[src/rtl/pc_pkg.sv]
// Shared types and default vectors for the program-counter unit.
package pc_pkg;

  typedef enum logic [1:0] {
    ST_BOOT = 2'd0,
    ST_RUN  = 2'd1,
    ST_HALT = 2'd2
  } pc_state_e;

  localparam logic [31:0] DEF_RESET_VEC = 32'h0000_0000;
  localparam logic [31:0] DEF_TRAP_VEC  = 32'h0000_0100;
  localparam int          DEF_IALIGN    = 4;

endpackage

[src/rtl/pc_next_sel.sv]
// Combinational next-pc selection: trap > mret > redirect > sequential > hold,
// with misaligned redirect targets turned into a trap.
module pc_next_sel
  import pc_pkg::*;
#(
  parameter int              XLEN     = 32,
  parameter logic [XLEN-1:0] TRAP_VEC = XLEN'(DEF_TRAP_VEC),
  parameter int              IALIGN   = DEF_IALIGN
) (
  input  logic [XLEN-1:0] pc,
  input  logic [XLEN-1:0] epc,
  input  logic            pc_write,
  input  logic            redirect,
  input  logic [XLEN-1:0] redirect_pc,
  input  logic            trap_req,
  input  logic            mret_req,
  input  logic            allow_seq,
  output logic [XLEN-1:0] next_pc,
  output logic            save_epc,
  output logic            misalign_hit
);

  localparam logic [XLEN-1:0] ALIGN_MASK = XLEN'(IALIGN - 1);
  localparam logic [XLEN-1:0] STEP       = XLEN'(IALIGN);

  logic redirect_bad;

  assign redirect_bad = (redirect_pc & ALIGN_MASK) != '0;

  always_comb begin
    next_pc      = pc;
    save_epc     = 1'b0;
    misalign_hit = 1'b0;
    if (trap_req) begin
      next_pc  = TRAP_VEC;
      save_epc = 1'b1;
    end else if (mret_req) begin
      next_pc = epc;
    end else if (pc_write && redirect) begin
      if (redirect_bad) begin
        next_pc      = TRAP_VEC;
        save_epc     = 1'b1;
        misalign_hit = 1'b1;
      end else begin
        next_pc = redirect_pc;
      end
    end else if (pc_write && allow_seq) begin
      // Sum is truncated to XLEN, so the top address wraps to 0.
      next_pc = pc + STEP;
    end
  end

endmodule

[src/rtl/pc_unit.sv]
// Program counter with trap/mret/redirect handling and a BOOT/RUN/HALT FSM.
// Every request becomes visible on pc at the next rising edge.
module pc_unit
  import pc_pkg::*;
#(
  parameter int              XLEN      = 32,
  parameter logic [XLEN-1:0] RESET_VEC = XLEN'(DEF_RESET_VEC),
  parameter logic [XLEN-1:0] TRAP_VEC  = XLEN'(DEF_TRAP_VEC),
  parameter int              IALIGN    = DEF_IALIGN
) (
  input  logic            clk,
  input  logic            reset,
  input  logic            pc_write,
  input  logic            redirect,
  input  logic [XLEN-1:0] redirect_pc,
  input  logic            trap_req,
  input  logic            mret_req,
  input  logic            halt_req,
  input  logic            resume,
  output logic [XLEN-1:0] pc,
  output logic [XLEN-1:0] old_pc,
  output logic [XLEN-1:0] epc,
  output logic            misalign,
  output logic            halted,
  output pc_state_e       state_dbg
);

  pc_state_e       state, state_next;
  logic            active, allow_seq;
  logic [XLEN-1:0] next_pc;
  logic            save_epc, misalign_hit;

  always_ff @(posedge clk) begin
    if (reset) state <= ST_BOOT;
    else       state <= state_next;
  end

  always_comb begin
    state_next = state;
    case (state)
      ST_BOOT: state_next = ST_RUN;
      ST_RUN:  if (halt_req) state_next = ST_HALT;
      ST_HALT: if (resume)   state_next = ST_RUN;
      default: state_next = ST_BOOT;
    endcase
  end

  // On the halting edge only the plain increment is suppressed; trap,
  // mret and redirect still land.
  always_comb begin
    active    = (state == ST_RUN);
    allow_seq = !halt_req;
    state_dbg = state;
  end

  pc_next_sel #(
    .XLEN     (XLEN),
    .TRAP_VEC (TRAP_VEC),
    .IALIGN   (IALIGN)
  ) u_next_sel (
    .pc           (pc),
    .epc          (epc),
    .pc_write     (pc_write),
    .redirect     (redirect),
    .redirect_pc  (redirect_pc),
    .trap_req     (trap_req),
    .mret_req     (mret_req),
    .allow_seq    (allow_seq),
    .next_pc      (next_pc),
    .save_epc     (save_epc),
    .misalign_hit (misalign_hit)
  );

  always_ff @(posedge clk) begin
    if (reset) begin
      pc       <= RESET_VEC;
      old_pc   <= RESET_VEC;
      epc      <= '0;
      misalign <= 1'b0;
      halted   <= 1'b0;
    end else begin
      misalign <= 1'b0;
      halted   <= (state_next == ST_HALT);
      if (active) begin
        misalign <= misalign_hit;
        if (save_epc) epc <= pc;
        // old_pc only moves when pc really changes value.
        if (next_pc != pc) begin
          old_pc <= pc;
          pc     <= next_pc;
        end
      end
    end
  end

endmodule

[config.mk]
export PLATFORM = ihp-sg13g2
export DESIGN_NAME = pc_unit
export DESIGN_NICKNAME = d
export VERILOG_FILES = /design/src/rtl/pc_pkg.sv /design/src/rtl/pc_next_sel.sv /design/src/rtl/pc_unit.sv
export SDC_FILE = /design/constraint.sdc
export NUM_CORES = 1
export LEC_CHECK = 0
export ABC_CLOCK_PERIOD_IN_PS = 2800
export BUFFER_PORTS_ARGS = -buffer_cell sg13g2_buf_2
export CAP_MARGIN = 10
export CORE_MARGIN = 20
export CORE_UTILIZATION = 40
export CTS_CLUSTER_DIAMETER = 40
export DETAILED_ROUTE_END_ITERATION = 10
export GPL_TIMING_DRIVEN = 0
export PLACE_DENSITY_LB_ADDON = 0.3
export SLEW_MARGIN = 10
export SYNTH_ARGS = -nofsm -noshare
export SYNTH_HDL_FRONTEND = slang
export SYNTH_HIERARCHICAL = 1
export SYNTH_SLANG_ARGS = --single-unit
[constraint.sdc]
create_clock -name clk -period 2.8 [get_ports clk]
set_input_delay 0.14 -clock clk [delete_from_list [all_inputs] [get_ports clk]]
set_output_delay 0.14 -clock clk [all_outputs]
set_load 0.05 [all_outputs]
[ihp-sg13g2_excerpts/config.mk]
# Excerpt of ihp-sg13g2/config.mk
# A value set with ?= is a default, which the design's own settings replace.
export DONT_USE_CELLS += \
sg13g2_lgcp_1 \
sg13g2_sighold \
sg13g2_slgcp_1 \
sg13g2_dfrbp_2
export IO_PLACER_V ?= Metal2
export IO_PLACER_H ?= Metal3
export CORE_MARGIN ?= 17.5
export PLACE_DENSITY ?= 0.65
export MIN_ROUTING_LAYER    ?= Metal2
export MAX_ROUTING_LAYER    ?= Metal5
[ihp-sg13g2_excerpts/tech.lef]
# Excerpt of ihp-sg13g2/lef/sg13g2_tech.lef
LAYER Metal2
  TYPE ROUTING ;
  DIRECTION VERTICAL ;
  PITCH 0.48 ;
  WIDTH 0.20 ;
END Metal2
LAYER Metal3
  TYPE ROUTING ;
  DIRECTION HORIZONTAL ;
  PITCH 0.42 ;
  WIDTH 0.20 ;
END Metal3
LAYER Metal4
  TYPE ROUTING ;
  DIRECTION VERTICAL ;
  PITCH 0.48 ;
  WIDTH 0.20 ;
END Metal4
LAYER Metal5
  TYPE ROUTING ;
  DIRECTION HORIZONTAL ;
  PITCH 0.42 ;
  WIDTH 0.20 ;
END Metal5
# Excerpt of ihp-sg13g2/lef/sg13g2_stdcell.lef
SITE CoreSite
  CLASS CORE ;
  SIZE 0.48 BY 3.78 ;
END CoreSite
[ihp-sg13g2_excerpts/setRC.tcl]
# Excerpt of ihp-sg13g2/setRC.tcl
# Resistance in kohm and capacitance in pF, per um of wire. Final timing uses extracted values instead.
set_layer_rc -layer Metal2 -resistance 2.53519E-03 -capacitance 1.69121E-04
set_layer_rc -layer Metal3 -resistance 1.54329E-03 -capacitance 1.82832E-04
set_layer_rc -layer Metal4 -resistance 6.31424E-04 -capacitance 1.66454E-04
set_layer_rc -layer Metal5 -resistance 6.84051E-04 -capacitance 8.57431E-05
set_wire_rc -signal -resistance 2.07259E-03 -capacitance 1.73072E-04
set_wire_rc -clock -resistance 2.48603E-03 -capacitance 1.44812E-04
[ihp-sg13g2_excerpts/cells.lib]
/* Parts of the Liberty data used for synthesis and timing (excerpt, values as in the source). It
   holds, for a selection of cell families, the type with the most total area after synthesis of the
   first run. Some cells of the worst setup path after layout of the first run are included. Delay
   tables are given for some arcs of that path, cut to the rows and columns near its slews and
   loads. Where several tables fit an arc's edges, the slowest sets its delay; tables that set no
   delay on this path are left out. Everything else is left out. */
/* ihp-sg13g2/lib/sg13g2_stdcell_typ_1p20V_25C.lib */
library (sg13g2_stdcell_typ_1p20V_25C) {
  delay_model : table_lookup;
  capacitive_load_unit (1,pf);
  leakage_power_unit : "1pW";
  time_unit : "1ns";
  voltage_unit : "1V";
  input_threshold_pct_fall : 50;
  input_threshold_pct_rise : 50;
  nom_temperature : 25;
  nom_voltage : 1.2;
  output_threshold_pct_fall : 50;
  output_threshold_pct_rise : 50;
  slew_lower_threshold_pct_fall : 20;
  slew_lower_threshold_pct_rise : 20;
  slew_upper_threshold_pct_fall : 80;
  slew_upper_threshold_pct_rise : 80;
  operating_conditions (sg13g2_stdcell_typ_1p20V_25C) {
    process : 1;
    temperature : 25;
    voltage : 1.2;
  }
  lu_table_template (TIMING_DELAY_7x7ds1) {
    variable_1 : input_net_transition;
    variable_2 : total_output_net_capacitance;
  }
  cell (sg13g2_a21oi_1) {
    area : 9.072;
    cell_leakage_power : 114.477;
    pin (Y) {
      direction : "output";
      function : "!((A1*A2)+B1)";
    }
    pin (A1) {
      direction : "input";
      capacitance : 0.00301392;
      rise_capacitance : 0.00298592;
      fall_capacitance : 0.00304192;
    }
    pin (A2) {
      direction : "input";
      capacitance : 0.00304949;
      rise_capacitance : 0.00309582;
      fall_capacitance : 0.00300316;
    }
    pin (B1) {
      direction : "input";
      capacitance : 0.00287829;
      rise_capacitance : 0.0029488;
      fall_capacitance : 0.00280779;
    }
  }
  cell (sg13g2_a21oi_2) {
    area : 14.5152;
    pin (Y) {
      direction : "output";
      function : "!((A1*A2)+B1)";
      timing () {
        related_pin : "A1";
        timing_sense : negative_unate;
        timing_type : combinational;
        cell_fall (TIMING_DELAY_7x7ds1) {
          index_1 ("0.0186, 0.0966, 0.174");
          index_2 ("0.001, 0.0468");
          values ( \
            "0.0360945, 0.133629", \
            "0.0637239, 0.17566", \
            "0.0806653, 0.212489" \
          );
        }
      }
    }
    pin (A1) {
      direction : "input";
      capacitance : 0.00581304;
      rise_capacitance : 0.00575811;
      fall_capacitance : 0.00586796;
    }
    pin (A2) {
      direction : "input";
      capacitance : 0.00608028;
      rise_capacitance : 0.00617136;
      fall_capacitance : 0.0059892;
    }
    pin (B1) {
      direction : "input";
      capacitance : 0.00564011;
      rise_capacitance : 0.00578165;
      fall_capacitance : 0.00549856;
    }
  }
  cell (sg13g2_buf_16) {
    area : 45.36;
    pin (X) {
      direction : "output";
      function : "A";
      timing () {
        related_pin : "A";
        timing_sense : positive_unate;
        timing_type : combinational;
        cell_fall (TIMING_DELAY_7x7ds1) {
          index_1 ("0.0186, 0.0966");
          index_2 ("0.001, 0.3744, 0.624");
          values ( \
            "0.0631229, 0.12956, 0.165312", \
            "0.100157, 0.167888, 0.203552" \
          );
        }
      }
    }
    pin (A) {
      direction : "input";
      capacitance : 0.0170499;
      rise_capacitance : 0.0173358;
      fall_capacitance : 0.016764;
    }
  }
  cell (sg13g2_dfrbpq_1) {
    area : 48.9888;
    cell_leakage_power : 510.516;
    pin (Q) {
      direction : "output";
      function : "IQ";
    }
    pin (CLK) {
      direction : "input";
      capacitance : 0.00276968;
      rise_capacitance : 0.00296935;
      fall_capacitance : 0.00253673;
    }
    pin (D) {
      direction : "input";
      capacitance : 0.00141962;
      rise_capacitance : 0.00140953;
      fall_capacitance : 0.00142972;
    }
    pin (RESET_B) {
      direction : "input";
      capacitance : 0.00508666;
      rise_capacitance : 0.00509659;
      fall_capacitance : 0.00507838;
    }
    ff (IQ,IQN) {
      clear : "RESET_B'";
      clocked_on : "CLK";
      next_state : "D";
    }
  }
  cell (sg13g2_dfrbpq_2) {
    area : 50.8032;
    pin (Q) {
      direction : "output";
      function : "IQ";
      timing () {
        related_pin : "CLK";
        timing_sense : non_unate;
        timing_type : rising_edge;
        cell_rise (TIMING_DELAY_7x7ds1) {
          index_1 ("0.0186, 0.0966, 0.174");
          index_2 ("0.001, 0.0468, 0.078");
          values ( \
            "0.167479, 0.239245, 0.282804", \
            "0.205028, 0.276785, 0.320311", \
            "0.230715, 0.302456, 0.345941" \
          );
        }
      }
    }
    pin (CLK) {
      direction : "input";
      capacitance : 0.00277906;
      rise_capacitance : 0.00297907;
      fall_capacitance : 0.00254571;
    }
    pin (D) {
      direction : "input";
      capacitance : 0.00142328;
      rise_capacitance : 0.00141333;
      fall_capacitance : 0.00143324;
    }
    pin (RESET_B) {
      direction : "input";
      capacitance : 0.00513072;
      rise_capacitance : 0.00514108;
      fall_capacitance : 0.00512209;
    }
    ff (IQ,IQN) {
      clear : "RESET_B'";
      clocked_on : "CLK";
      next_state : "D";
    }
  }
  cell (sg13g2_mux2_1) {
    area : 18.144;
    cell_leakage_power : 246.339;
    pin (X) {
      direction : "output";
      function : "(!S*A0)+(S*A1)";
      timing () {
        related_pin : "S";
        timing_sense : negative_unate;
        timing_type : combinational;
        when : "(A0 * !A1)";
        cell_rise (TIMING_DELAY_7x7ds1) {
          index_1 ("0.0186, 0.0966, 0.174");
          index_2 ("0.001, 0.0234, 0.039");
          values ( \
            "0.115562, 0.184804, 0.228487", \
            "0.148863, 0.218209, 0.261906", \
            "0.169573, 0.238893, 0.282511" \
          );
        }
      }
    }
    pin (A0) {
      direction : "input";
      capacitance : 0.00278055;
      rise_capacitance : 0.00282301;
      fall_capacitance : 0.00273808;
    }
    pin (A1) {
      direction : "input";
      capacitance : 0.00288461;
      rise_capacitance : 0.0029269;
      fall_capacitance : 0.00284232;
    }
    pin (S) {
      direction : "input";
      capacitance : 0.00505031;
      rise_capacitance : 0.00509659;
      fall_capacitance : 0.00500403;
    }
  }
  cell (sg13g2_nand2_1) {
    area : 7.2576;
    cell_leakage_power : 81.2456;
    pin (Y) {
      direction : "output";
      function : "!(A*B)";
    }
    pin (A) {
      direction : "input";
      capacitance : 0.00288593;
      rise_capacitance : 0.00292764;
      fall_capacitance : 0.00284422;
    }
    pin (B) {
      direction : "input";
      capacitance : 0.00297812;
      rise_capacitance : 0.00309603;
      fall_capacitance : 0.0028602;
    }
  }
  cell (sg13g2_nand4_1) {
    area : 10.8864;
    pin (Y) {
      direction : "output";
      function : "!(A*B*C*D)";
      timing () {
        related_pin : "C";
        timing_sense : negative_unate;
        timing_type : combinational;
        cell_fall (TIMING_DELAY_7x7ds1) {
          index_1 ("0.0186, 0.0966");
          index_2 ("0.001, 0.0234, 0.039");
          values ( \
            "0.0791897, 0.257114, 0.379621", \
            "0.10484, 0.287102, 0.410026" \
          );
        }
      }
    }
    pin (A) {
      direction : "input";
      capacitance : 0.00287103;
      rise_capacitance : 0.00290247;
      fall_capacitance : 0.00283958;
    }
    pin (B) {
      direction : "input";
      capacitance : 0.00301034;
      rise_capacitance : 0.00310698;
      fall_capacitance : 0.00291369;
    }
    pin (C) {
      direction : "input";
      capacitance : 0.00302907;
      rise_capacitance : 0.00313842;
      fall_capacitance : 0.00291972;
    }
    pin (D) {
      direction : "input";
      capacitance : 0.00299934;
      rise_capacitance : 0.00312127;
      fall_capacitance : 0.00287742;
    }
  }
  cell (sg13g2_nor2b_1) {
    area : 9.072;
    cell_leakage_power : 130.258;
    pin (Y) {
      direction : "output";
      function : "!(A+!B_N)";
    }
    pin (A) {
      direction : "input";
      capacitance : 0.00292348;
      rise_capacitance : 0.00299738;
      fall_capacitance : 0.00284958;
    }
    pin (B_N) {
      direction : "input";
      capacitance : 0.00226593;
      rise_capacitance : 0.00229613;
      fall_capacitance : 0.00223574;
    }
  }
  cell (sg13g2_nor4_2) {
    area : 21.7728;
    pin (Y) {
      direction : "output";
      function : "!(A+B+C+D)";
      timing () {
        related_pin : "C";
        timing_sense : negative_unate;
        timing_type : combinational;
        cell_rise (TIMING_DELAY_7x7ds1) {
          index_1 ("0.174, 0.3294, 0.6408");
          index_2 ("0.001, 0.0468, 0.078");
          values ( \
            "0.13108, 0.416917, 0.602156", \
            "0.153907, 0.466131, 0.653109", \
            "0.184139, 0.555214, 0.753106" \
          );
        }
      }
    }
    pin (A) {
      direction : "input";
      capacitance : 0.00575888;
      rise_capacitance : 0.00569235;
      fall_capacitance : 0.0058254;
    }
    pin (B) {
      direction : "input";
      capacitance : 0.00571716;
      rise_capacitance : 0.00569981;
      fall_capacitance : 0.0057345;
    }
    pin (C) {
      direction : "input";
      capacitance : 0.00567206;
      rise_capacitance : 0.00570015;
      fall_capacitance : 0.00564397;
    }
    pin (D) {
      direction : "input";
      capacitance : 0.00553397;
      rise_capacitance : 0.00571868;
      fall_capacitance : 0.00534926;
    }
  }
  cell (sg13g2_o21ai_1) {
    area : 9.072;
    pin (Y) {
      direction : "output";
      function : "!((A1+A2)*B1)";
      timing () {
        related_pin : "A2";
        timing_sense : negative_unate;
        timing_type : combinational;
        cell_rise (TIMING_DELAY_7x7ds1) {
          index_1 ("0.0186, 0.0966");
          index_2 ("0.001, 0.0234, 0.039");
          values ( \
            "0.0584838, 0.216364, 0.323736", \
            "0.0878974, 0.251992, 0.359716" \
          );
        }
      }
    }
    pin (A1) {
      direction : "input";
      capacitance : 0.00337155;
      rise_capacitance : 0.00346418;
      fall_capacitance : 0.00327892;
    }
    pin (A2) {
      direction : "input";
      capacitance : 0.0033406;
      rise_capacitance : 0.00352754;
      fall_capacitance : 0.00315366;
    }
    pin (B1) {
      direction : "input";
      capacitance : 0.00320963;
      rise_capacitance : 0.00329962;
      fall_capacitance : 0.00311964;
    }
  }
}
# [Cells and area after synthesis of the first run, for the excerpt's cell types]
[synth_cell_usage] cell_type="dfrbpq_1" count=99 area_um2=4849.9
[synth_cell_usage] cell_type="mux2_1" count=61 area_um2=1106.8
[synth_cell_usage] cell_type="nor2b_1" count=102 area_um2=925.3
[synth_cell_usage] cell_type="a21oi_1" count=67 area_um2=607.8
[synth_cell_usage] cell_type="nand2_1" count=78 area_um2=566.1
[synth_cell_usage] cell_type="buf_16" count=7 area_um2=317.5
[synth_cell_usage] cell_type="o21ai_1" count=22 area_um2=199.6
[synth_cell_usage] cell_type="nand4_1" count=17 area_um2=185.1
[synth_cell_usage] cell_type="nor4_2" count=4 area_um2=87.1
[synth_cell_usage] cell_type="a21oi_2" count=1 area_um2=14.5
[synth_cell_usage] cell_type="other types (25)" count=262 area_um2=2663.4
[synth_cell_usage] cell_type="all cells" count=720 area_um2=11523.1

# [Cell delays on the worst setup path of the routed design of the first run]
# Extracted parasitics: loads include the wires, and delays are computed at the effective capacitance, not at the whole load.
[layout_launch] kind="register -> register" launch_clk_at_ns=0.3026
[layout_arcs] cell_type="dfrbpq_2" arc="CLK to Q" edge_in_out="rise to rise" wire_delay_in_ns=0.0000 input_transition_ns=0.0297 fanout=2 output_load_pF=0.0134 arc_delay_ns=0.1922 t_out_ns=0.4948
[layout_arcs] cell_type="buf_8" arc="A to X" edge_in_out="rise to rise" wire_delay_in_ns=0.0001 input_transition_ns=0.0407 fanout=4 output_load_pF=0.0219 arc_delay_ns=0.0747 t_out_ns=0.5696
[layout_arcs] cell_type="nand4_1" arc="C to Y" edge_in_out="rise to fall" wire_delay_in_ns=0.0005 input_transition_ns=0.0249 fanout=2 output_load_pF=0.0103 arc_delay_ns=0.1556 t_out_ns=0.7257
[layout_arcs] cell_type="buf_1" arc="A to X" edge_in_out="fall to fall" wire_delay_in_ns=0.0001 input_transition_ns=0.1498 fanout=1 output_load_pF=0.0068 arc_delay_ns=0.1140 t_out_ns=0.8399
[layout_arcs] cell_type="nor4_2" arc="B to Y" edge_in_out="fall to rise" wire_delay_in_ns=0.0000 input_transition_ns=0.0342 fanout=2 output_load_pF=0.0146 arc_delay_ns=0.1933 t_out_ns=1.0332
[layout_arcs] cell_type="buf_4" arc="A to X" edge_in_out="rise to rise" wire_delay_in_ns=0.0002 input_transition_ns=0.1797 fanout=2 output_load_pF=0.0217 arc_delay_ns=0.1614 t_out_ns=1.1948
[layout_arcs] cell_type="buf_8" arc="A to X" edge_in_out="rise to rise" wire_delay_in_ns=0.0003 input_transition_ns=0.0445 fanout=1 output_load_pF=0.0168 arc_delay_ns=0.0746 t_out_ns=1.2697
[layout_arcs] cell_type="buf_8" arc="A to X" edge_in_out="rise to rise" wire_delay_in_ns=0.0003 input_transition_ns=0.0229 fanout=3 output_load_pF=0.0274 arc_delay_ns=0.0682 t_out_ns=1.3382
[layout_arcs] cell_type="buf_8" arc="A to X" edge_in_out="rise to rise" wire_delay_in_ns=0.0003 input_transition_ns=0.0266 fanout=8 output_load_pF=0.0490 arc_delay_ns=0.0782 t_out_ns=1.4168
[layout_arcs] cell_type="a21oi_2" arc="A1 to Y" edge_in_out="rise to fall" wire_delay_in_ns=0.0010 input_transition_ns=0.0366 fanout=1 output_load_pF=0.0043 arc_delay_ns=0.0497 t_out_ns=1.4675
[layout_arcs] cell_type="o21ai_1" arc="A2 to Y" edge_in_out="fall to rise" wire_delay_in_ns=0.0000 input_transition_ns=0.0448 fanout=1 output_load_pF=0.0045 arc_delay_ns=0.0931 t_out_ns=1.5606
[layout_arcs] cell_type="a221oi_1" arc="B1 to Y" edge_in_out="rise to fall" wire_delay_in_ns=0.0000 input_transition_ns=0.0819 fanout=2 output_load_pF=0.0099 arc_delay_ns=0.1123 t_out_ns=1.6730
[layout_arcs] cell_type="buf_1" arc="A to X" edge_in_out="fall to fall" wire_delay_in_ns=0.0002 input_transition_ns=0.1266 fanout=1 output_load_pF=0.0095 arc_delay_ns=0.1147 t_out_ns=1.7879
[layout_arcs] cell_type="xnor2_1" arc="A to Y" edge_in_out="fall to rise" wire_delay_in_ns=0.0002 input_transition_ns=0.0407 fanout=1 output_load_pF=0.0135 arc_delay_ns=0.1363 t_out_ns=1.9243
[layout_arcs] cell_type="nand4_1" arc="A to Y" edge_in_out="rise to fall" wire_delay_in_ns=0.0003 input_transition_ns=0.1522 fanout=1 output_load_pF=0.0148 arc_delay_ns=0.2181 t_out_ns=2.1427
[layout_arcs] cell_type="nor4_2" arc="C to Y" edge_in_out="fall to rise" wire_delay_in_ns=0.0003 input_transition_ns=0.2028 fanout=1 output_load_pF=0.0082 arc_delay_ns=0.1813 t_out_ns=2.3242
[layout_arcs] cell_type="a21oi_2" arc="A1 to Y" edge_in_out="rise to fall" wire_delay_in_ns=0.0001 input_transition_ns=0.1452 fanout=1 output_load_pF=0.0208 arc_delay_ns=0.1281 t_out_ns=2.4524
[layout_arcs] cell_type="buf_16" arc="A to X" edge_in_out="fall to fall" wire_delay_in_ns=0.0003 input_transition_ns=0.0944 fanout=2 output_load_pF=0.0279 arc_delay_ns=0.1039 t_out_ns=2.5566
[layout_arcs] cell_type="buf_16" arc="A to X" edge_in_out="fall to fall" wire_delay_in_ns=0.0006 input_transition_ns=0.0236 fanout=8 output_load_pF=0.1599 arc_delay_ns=0.0913 t_out_ns=2.6485
[layout_arcs] cell_type="buf_16" arc="A to X" edge_in_out="fall to fall" wire_delay_in_ns=0.0012 input_transition_ns=0.0457 fanout=2 output_load_pF=0.0381 arc_delay_ns=0.0825 t_out_ns=2.7322
[layout_arcs] cell_type="buf_16" arc="A to X" edge_in_out="fall to fall" wire_delay_in_ns=0.0005 input_transition_ns=0.0237 fanout=8 output_load_pF=0.0672 arc_delay_ns=0.0769 t_out_ns=2.8096
[layout_arcs] cell_type="mux2_1" arc="S to X" edge_in_out="fall to rise" wire_delay_in_ns=0.0020 input_transition_ns=0.0279 fanout=1 output_load_pF=0.0055 arc_delay_ns=0.1335 t_out_ns=2.9450
[layout_capture] t_arrival_ns=2.9451 t_required_ns=2.9830 slack_ns=0.0379

==> results of run 1 <==
## final timing paths
| path | start | endpoint | slack [ns] | depth (start not counted) |
|---|---|---|---|---|
| max reg2reg | pc[2] | pc[25] | 0.04 | 21 |
| max | pc[2] | pc[25] | 0.04 | 21 |
| min reg2reg | epc[4] | epc[4] | 0.31 | 2 |
| min | resume | state_dbg[0] | 0.02 | 3 |
## routing by layer
metal	track usage, %	vias up	wire length (µm)
Metal1	-	3236	-
Metal2	23.7	2986	15900
Metal3	16.3	250	15300
Metal4	0.603	0	1880
Metal5	0	-	0
## cell usage after synthesis, drive strengths merged
cell type	number
nor2b	102
dfrbpq	99
nand2	79
a21oi	68
mux2	65
buf	55
inv	38
xnor2	36
a221oi	26
o21ai	22
nor2	21
nor3	20
nor4	20
nand4	17
xor2	9
nand2b	7
nand3	7
and2	6
and3	5
or2	4
a22oi	3
nand3b	3
or3	3
or4	2
a21o	1
and4	1
tiehi	1
## cell families (layout without fill, tap and decap cells)
family	Yosys count	in the layout	share of synthesized area (%)
mux	65	65	10.3
xor+xnor	45	45	5.67
compound gates	120	120	10.8
flops	99	99	42.1
other cells	1	99	0.0630
buf+inv	93	395	7.79
simple gates	297	297	23.3
## flip-flops by register name (all words and copies together) (netlist names)
signal,count
epc,32
misalign,1
old_pc,32
pc,32
state_dbg,2
## critical path, delay by kind of cell, from the launching register on
kind / cells / cell delay (ns)
XOR/XNOR: 1 / 0.14
flip-flops: 1 / 0.19
buffers and inverters: 11 / 1.02
AND/OR/NAND/NOR: 4 / 0.75
AO/OA/AOI/OAI: 4 / 0.38
multiplexers: 1 / 0.13
## power breakdown
group | internal [W] | switching [W]
Sequential | 0.00195 | 0.0000175
Clock | 0.000870 | 0.000447
Combinational | 0.000241 | 0.000258
Total | 0.00306 | 0.000722
## what timing repair did
item / CTS / global route
resized for setup: 44 / 33
endpoints found under the hold margin: 0 / 0
setup buffers: 59 / 30
pin swaps: 24 / 15
endpoints found under the setup margin: 64 / 63
hold buffers: 0 / 0
## through the flow
stage                     cells  util (%)  total power [W]  hold WS (ns)
after floorplan             818         -          0.00226         0.254
after CTS                  1099      54.4          0.00373        0.0122
after global routing       1120      56.4          0.00389        0.0184
after detailed placement   1011      49.3          0.00240         0.303
final                      1120      56.4          0.00378        0.0235
after global placement      954      47.8          0.00237         0.300
## layout make-up
| type | instances | area [µm²] | share of cell area (%) |
|---|---|---|---|
| Inverter | 38 | 207 | 1.30 |
| Clock inverter | 13 | 70.8 | 0.445 |
| Sequential cell | 99 | 4870 | 30.6 |
| Buffer | 54 | 686 | 4.31 |
| Tie cell | 99 | 719 | 4.52 |
| Clock buffer | 17 | 749 | 4.71 |
| Multi-Input combinational cell | 527 | 5850 | 36.8 |
| Timing Repair Buffer | 273 | 2750 | 17.3 |
==> impl_metrics.json, run 1 <==
{
  "p_leak_nw": 868,
  "dpl_cell_area_mm2": 0.0139,
  "vdd_drop_max_mv": 5.25,
  "diodes": 0,
  "yosysTopAreaCell": "dfrbpq_1",
  "antenna_found_initial": 0,
  "drv_cap": 0,
  "tns_ns": 0,
  "worst-slew-pin-transition_ns": 0.266,
  "portBuffers": 136,
  "rows": 44,
  "cts_root_buf": "buf_8",
  "outcome": "finished, violations left",
  "tapCellCount": 0,
  "htree_levels": 4,
  "hold_violations": 0,
  "finalSetupViolCount": 0,
  "min_period_ns": 2.76,
  "finalCritPeriodShare_pct": 98.6,
  "ys_seq_elements": 99,
  "dpl.hpwl_um": 26000,
  "wl_um": 33100,
  "grt_usage_pct": 9.94,
  "viasPerCell": 5.78,
  "grt_max_degree": 17,
  "ys_seq_area_share_pct": 42.1,
  "drv_fanout": 1,
  "fmax_mhz": 362,
  "ys_top_cells_by_area": "dfrbpq_1, mux2_1, nor2b_1",
  "mostFrequentLayoutCells": "buf_2, buf_1, nor2b_1, tiehi, dfrbpq_1",
  "die_w_um": 210,
  "place_congestion": 0.561,
  "drive_gt1_share_pct": 20.1,
  "core_area_mm2": 0.0282,
  "crit_chain": "buf_8 > nand4_1 > buf_1 > nor4_2 > buf_4 > buf_8 > buf_8 > buf_8 > a21oi_2 > o21ai_1 > a221oi_1 > buf_1 > xnor2_1 > nand4_1 > nor4_2 > a21oi_2 > buf_16 > buf_16 > buf_16 > buf_16 > mux2_1",
  "p_per_area_mw_per_mm2": 238,
  "path_max_fanout": 8,
  "cts_tree": "done",
  "wl_per_cell_um": 29.5,
  "grt_first_pass_wirelength_um": 48300,
  "netlist_area_mm2": 0.0115,
  "dp_slack_ns": -0.980,
  "fp.dieH_um": 210,
  "fin_area_mm2": 0.0159,
  "cp_slowest_stage_delay_ns": 0.22,
  "fin_nets": 1149,
  "die-area_mm2": 0.0440,
  "maxSlewViolCount": 0,
  "clock_latency_ns": 0.31,
  "syn_inst": 720,
  "avgSynthCellArea_um2": 16.0,
  "final_common_cell": "buf_2",
  "worst_slack_ns": 0.0379,
  "antenna_left": 0,
  "violations": "fanout limit",
  "yosysWarnings": 4,
  "startpoint_type": "flip-flop",
  "cts_max_path_buffers": 2,
  "fin_skew_ns": 0.00434,
  "drc": 0,
  "cpMaxStageDelayCell": "nand4_1",
  "overflow": 0,
  "firstDrtPassIters": 4,
  "crit_required_ns": 2.98,
  "ys_types": 35,
  "cts_sinks": 99,
  "yosys.area.top_type_share_pct": 42.1,
  "relSlewSlack_pct": 89.4,
  "numCtsBuffers": 17,
  "vias": 6472,
  "worstSetupPathType": "reg -> reg",
  "fillers": 1561,
  "drt_iter0_drc": 399,
  "endpoint_kind": "flip-flop",
  "worstHoldPathType": "in -> reg",
  "syn_to_final_growth_pct": 37.9,
  "critPathArrivalTime_ns": 2.95,
  "path_clk_slew_ns": 0.03,
  "grt_pass1_vias": 6425,
  "start_util_pct": 40.9,
  "grt_setup_unrepaired": "yes",
  "ios": 140
}
Note: power is estimated with default switching activity, not from simulation.
==> run 2, diff against run 1 <==
Settings changed: BUFFER_PORTS_ARGS -buffer_cell sg13g2_buf_2 to unset, DONT_BUFFER_PORTS set to 1, SKIP_LAST_GASP set to 1.
==> run 2 against run 1 <==
Compared with the run above:
- the flow finishes with violations (fanout limit, setup timing)
- sequential power increased by 3%
- cell area down 4.3%
- final cell count fell by 7.2%
- via count fell by 1.5%
- critical endpoint is now old_pc[15]
==> impl_metrics.json, run 2 (synthesis results as in run 1) <==
{
  "syn_to_final_growth_pct": 32.0,
  "finalCritPeriodShare_pct": 106,
  "crit_chain": "nand4_1 > buf_2 > buf_2 > or4_1 > buf_2 > nor4_2 > mux2_1 > a221oi_1 > buf_1 > xnor2_1 > nand4_1 > nor4_2 > a21oi_2 > buf_16 > buf_16 > buf_4 > buf_16 > buf_2 > mux2_1",
  "worst_slack_ns": -0.174,
  "crit_required_ns": 3.00,
  "grt_pass1_vias": 6264,
  "firstDrtPassIters": 5,
  "cts_sinks": 99,
  "worstHoldPathType": "in -> reg",
  "antenna_left": 0,
  "fp.dieH_um": 210,
  "htree_levels": 4,
  "top_regs": "epc x32, old_pc x32, pc x32",
  "place_congestion": 0.566,
  "violations": "fanout limit, setup timing",
  "drt_iter0_drc": 462,
  "critPathArrivalTime_ns": 3.17,
  "start_util_pct": 40.9,
  "path_max_fanout": 8,
  "drive_gt1_share_pct": 10.9,
  "maxSlewViolCount": 0,
  "hold_violations": 0,
  "startpoint_type": "flip-flop",
  "cts_max_path_buffers": 2,
  "die_w_um": 210,
  "drc": 0,
  "critPathBufInv": 9,
  "die-area_mm2": 0.0440,
  "grt_setup_unrepaired": "yes",
  "p_per_area_mw_per_mm2": 248,
  "fin_skew_ns": 0.0193,
  "total_power_w": 0.00377,
  "dpl.hpwl_um": 25700,
  "worstSetupPathType": "reg -> reg",
  "grt_first_pass_wirelength_um": 49100,
  "cpMaxStageDelayCell": "dfrbpq_2",
  "vias": 6378,
  "numCtsBuffers": 17,
  "p_leak_nw": 900,
  "viasPerCell": 6.14,
  "overflow": 0,
  "worst-slew-pin-transition_ns": 0.395,
  "finalSetupViolCount": 61,
  "diodes": 0,
  "fin_area_mm2": 0.0152,
  "endpoint_kind": "flip-flop",
  "drv_cap": 0,
  "clock_latency_ns": 0.32,
  "mostFrequentLayoutCells": "buf_1, tiehi, nor2b_1, nand2_1, dfrbpq_1",
  "min_period_ns": 2.97,
  "drv_fanout": 1,
  "wl_um": 34100,
  "cts_root_buf": "buf_8",
  "path_clk_slew_ns": 0.03,
  "final_common_cell": "buf_1",
  "rows": 44,
  "core_area_mm2": 0.0282,
  "grt_max_degree": 17,
  "cts_tree": "done",
  "relSlewSlack_pct": 84.3,
  "dp_slack_ns": -1.19,
  "vdd_drop_max_mv": 6.15,
  "portBuffers": 0,
  "dpl_cell_area_mm2": 0.0126,
  "cp_slowest_stage_delay_ns": 0.30,
  "critPathTopFamily": "simple AND/OR/NAND/NOR gates",
  "fin_nets": 1068,
  "outcome": "finished, violations left",
  "grt_usage_pct": 10.3,
  "fmax_mhz": 336,
  "ios": 140,
  "antenna_found_initial": 0,
  "cp_common_cell": "buf_2",
  "wl_per_cell_um": 32.8,
  "tapCellCount": 0
}
==> run 2: cell count changes in the layout (fill, tap and decap cells not counted), moves of 3 or more <==
cell	previous run	this run
buf_1	148	198
buf_2	152	13
buf_8	8	11
dfrbpq_1	90	76
dfrbpq_2	9	23
dlygate4sd3_1	0	3
nor2b_1	101	95
nor2b_2	1	7
==> run 2: power breakdown <==
group	switching [W]	total [W]	internal [W]
clock network	0.000444	0.00132	0.000871
logic	0.000207	0.000439	0.000232
registers	0.0000672	0.00202	0.00195
total	0.000718	0.00377	0.00305
==> run 2: per-layer routing <==
metal   part of all wire [%]  track usage, %  wire length [µm]
Metal2                    48            24.6             16200
Metal3                    46            16.8             15600
Metal4                   6.3           0.653              2140
Metal5                  0.22               0                76
==> run 2: worst paths after layout <==
kind	from	endpoint	slack, ns	cells past startpoint
max reg2reg	pc[4]	old_pc[15]	-0.17	19
max	pc[4]	old_pc[15]	-0.17	19
min reg2reg	pc[10]	epc[10]	0.42	2
min	reset	epc[31]	0.15	3
==> run 2: stage by stage <==
step	TNS, ns	std cells	hold slack [ns]	util (%)
after floorplan	0	818	0.254	-
after global placement	-15.73	818	0.258	43.4
after detailed placement	-67.63	869	0.269	44.7
after CTS	-0.0238	1043	0.125	53.1
after global routing	-12.06	1039	0.153	54.0
final	-6.74	1039	0.148	54.0
==> run 2: timing repair <==
| action | in CTS | in global routing |
|---|---|---|
| pin swaps | 29 | 32 |
| setup buffers | 154 | 28 |
| endpoints found under the hold margin | 2 | 0 |
| hold buffers | 3 | 0 |
| endpoints found under the setup margin | 64 | 64 |
| resized for setup | 79 | 33 |
==> run 2: area by class of cell <==
type / count / area (µm²)
Buffer: 54 / 700
Clock buffer: 17 / 749
Clock inverter: 13 / 70.8
Fill cell: 1584 / 13000
Inverter: 38 / 207
Multi-Input combinational cell: 527 / 5890
Sequential cell: 99 / 4890
Tie cell: 99 / 719
Timing Repair Buffer: 192 / 1980
==> run 2: worst register-to-register path: stages, from the launching register on <==
cell	delay (ns)
dfrbpq_2	0.30
nand4_1	0.17
buf_2	0.12
buf_2	0.10
or4_1	0.24
buf_2	0.11
nor4_2	0.15
mux2_1	0.20
a221oi_1	0.17
buf_1	0.12
xnor2_1	0.11
nand4_1	0.16
nor4_2	0.21
a21oi_2	0.14
buf_16	0.10
buf_16	0.09
buf_4	0.09
buf_16	0.07
buf_2	0.08
mux2_1	0.13
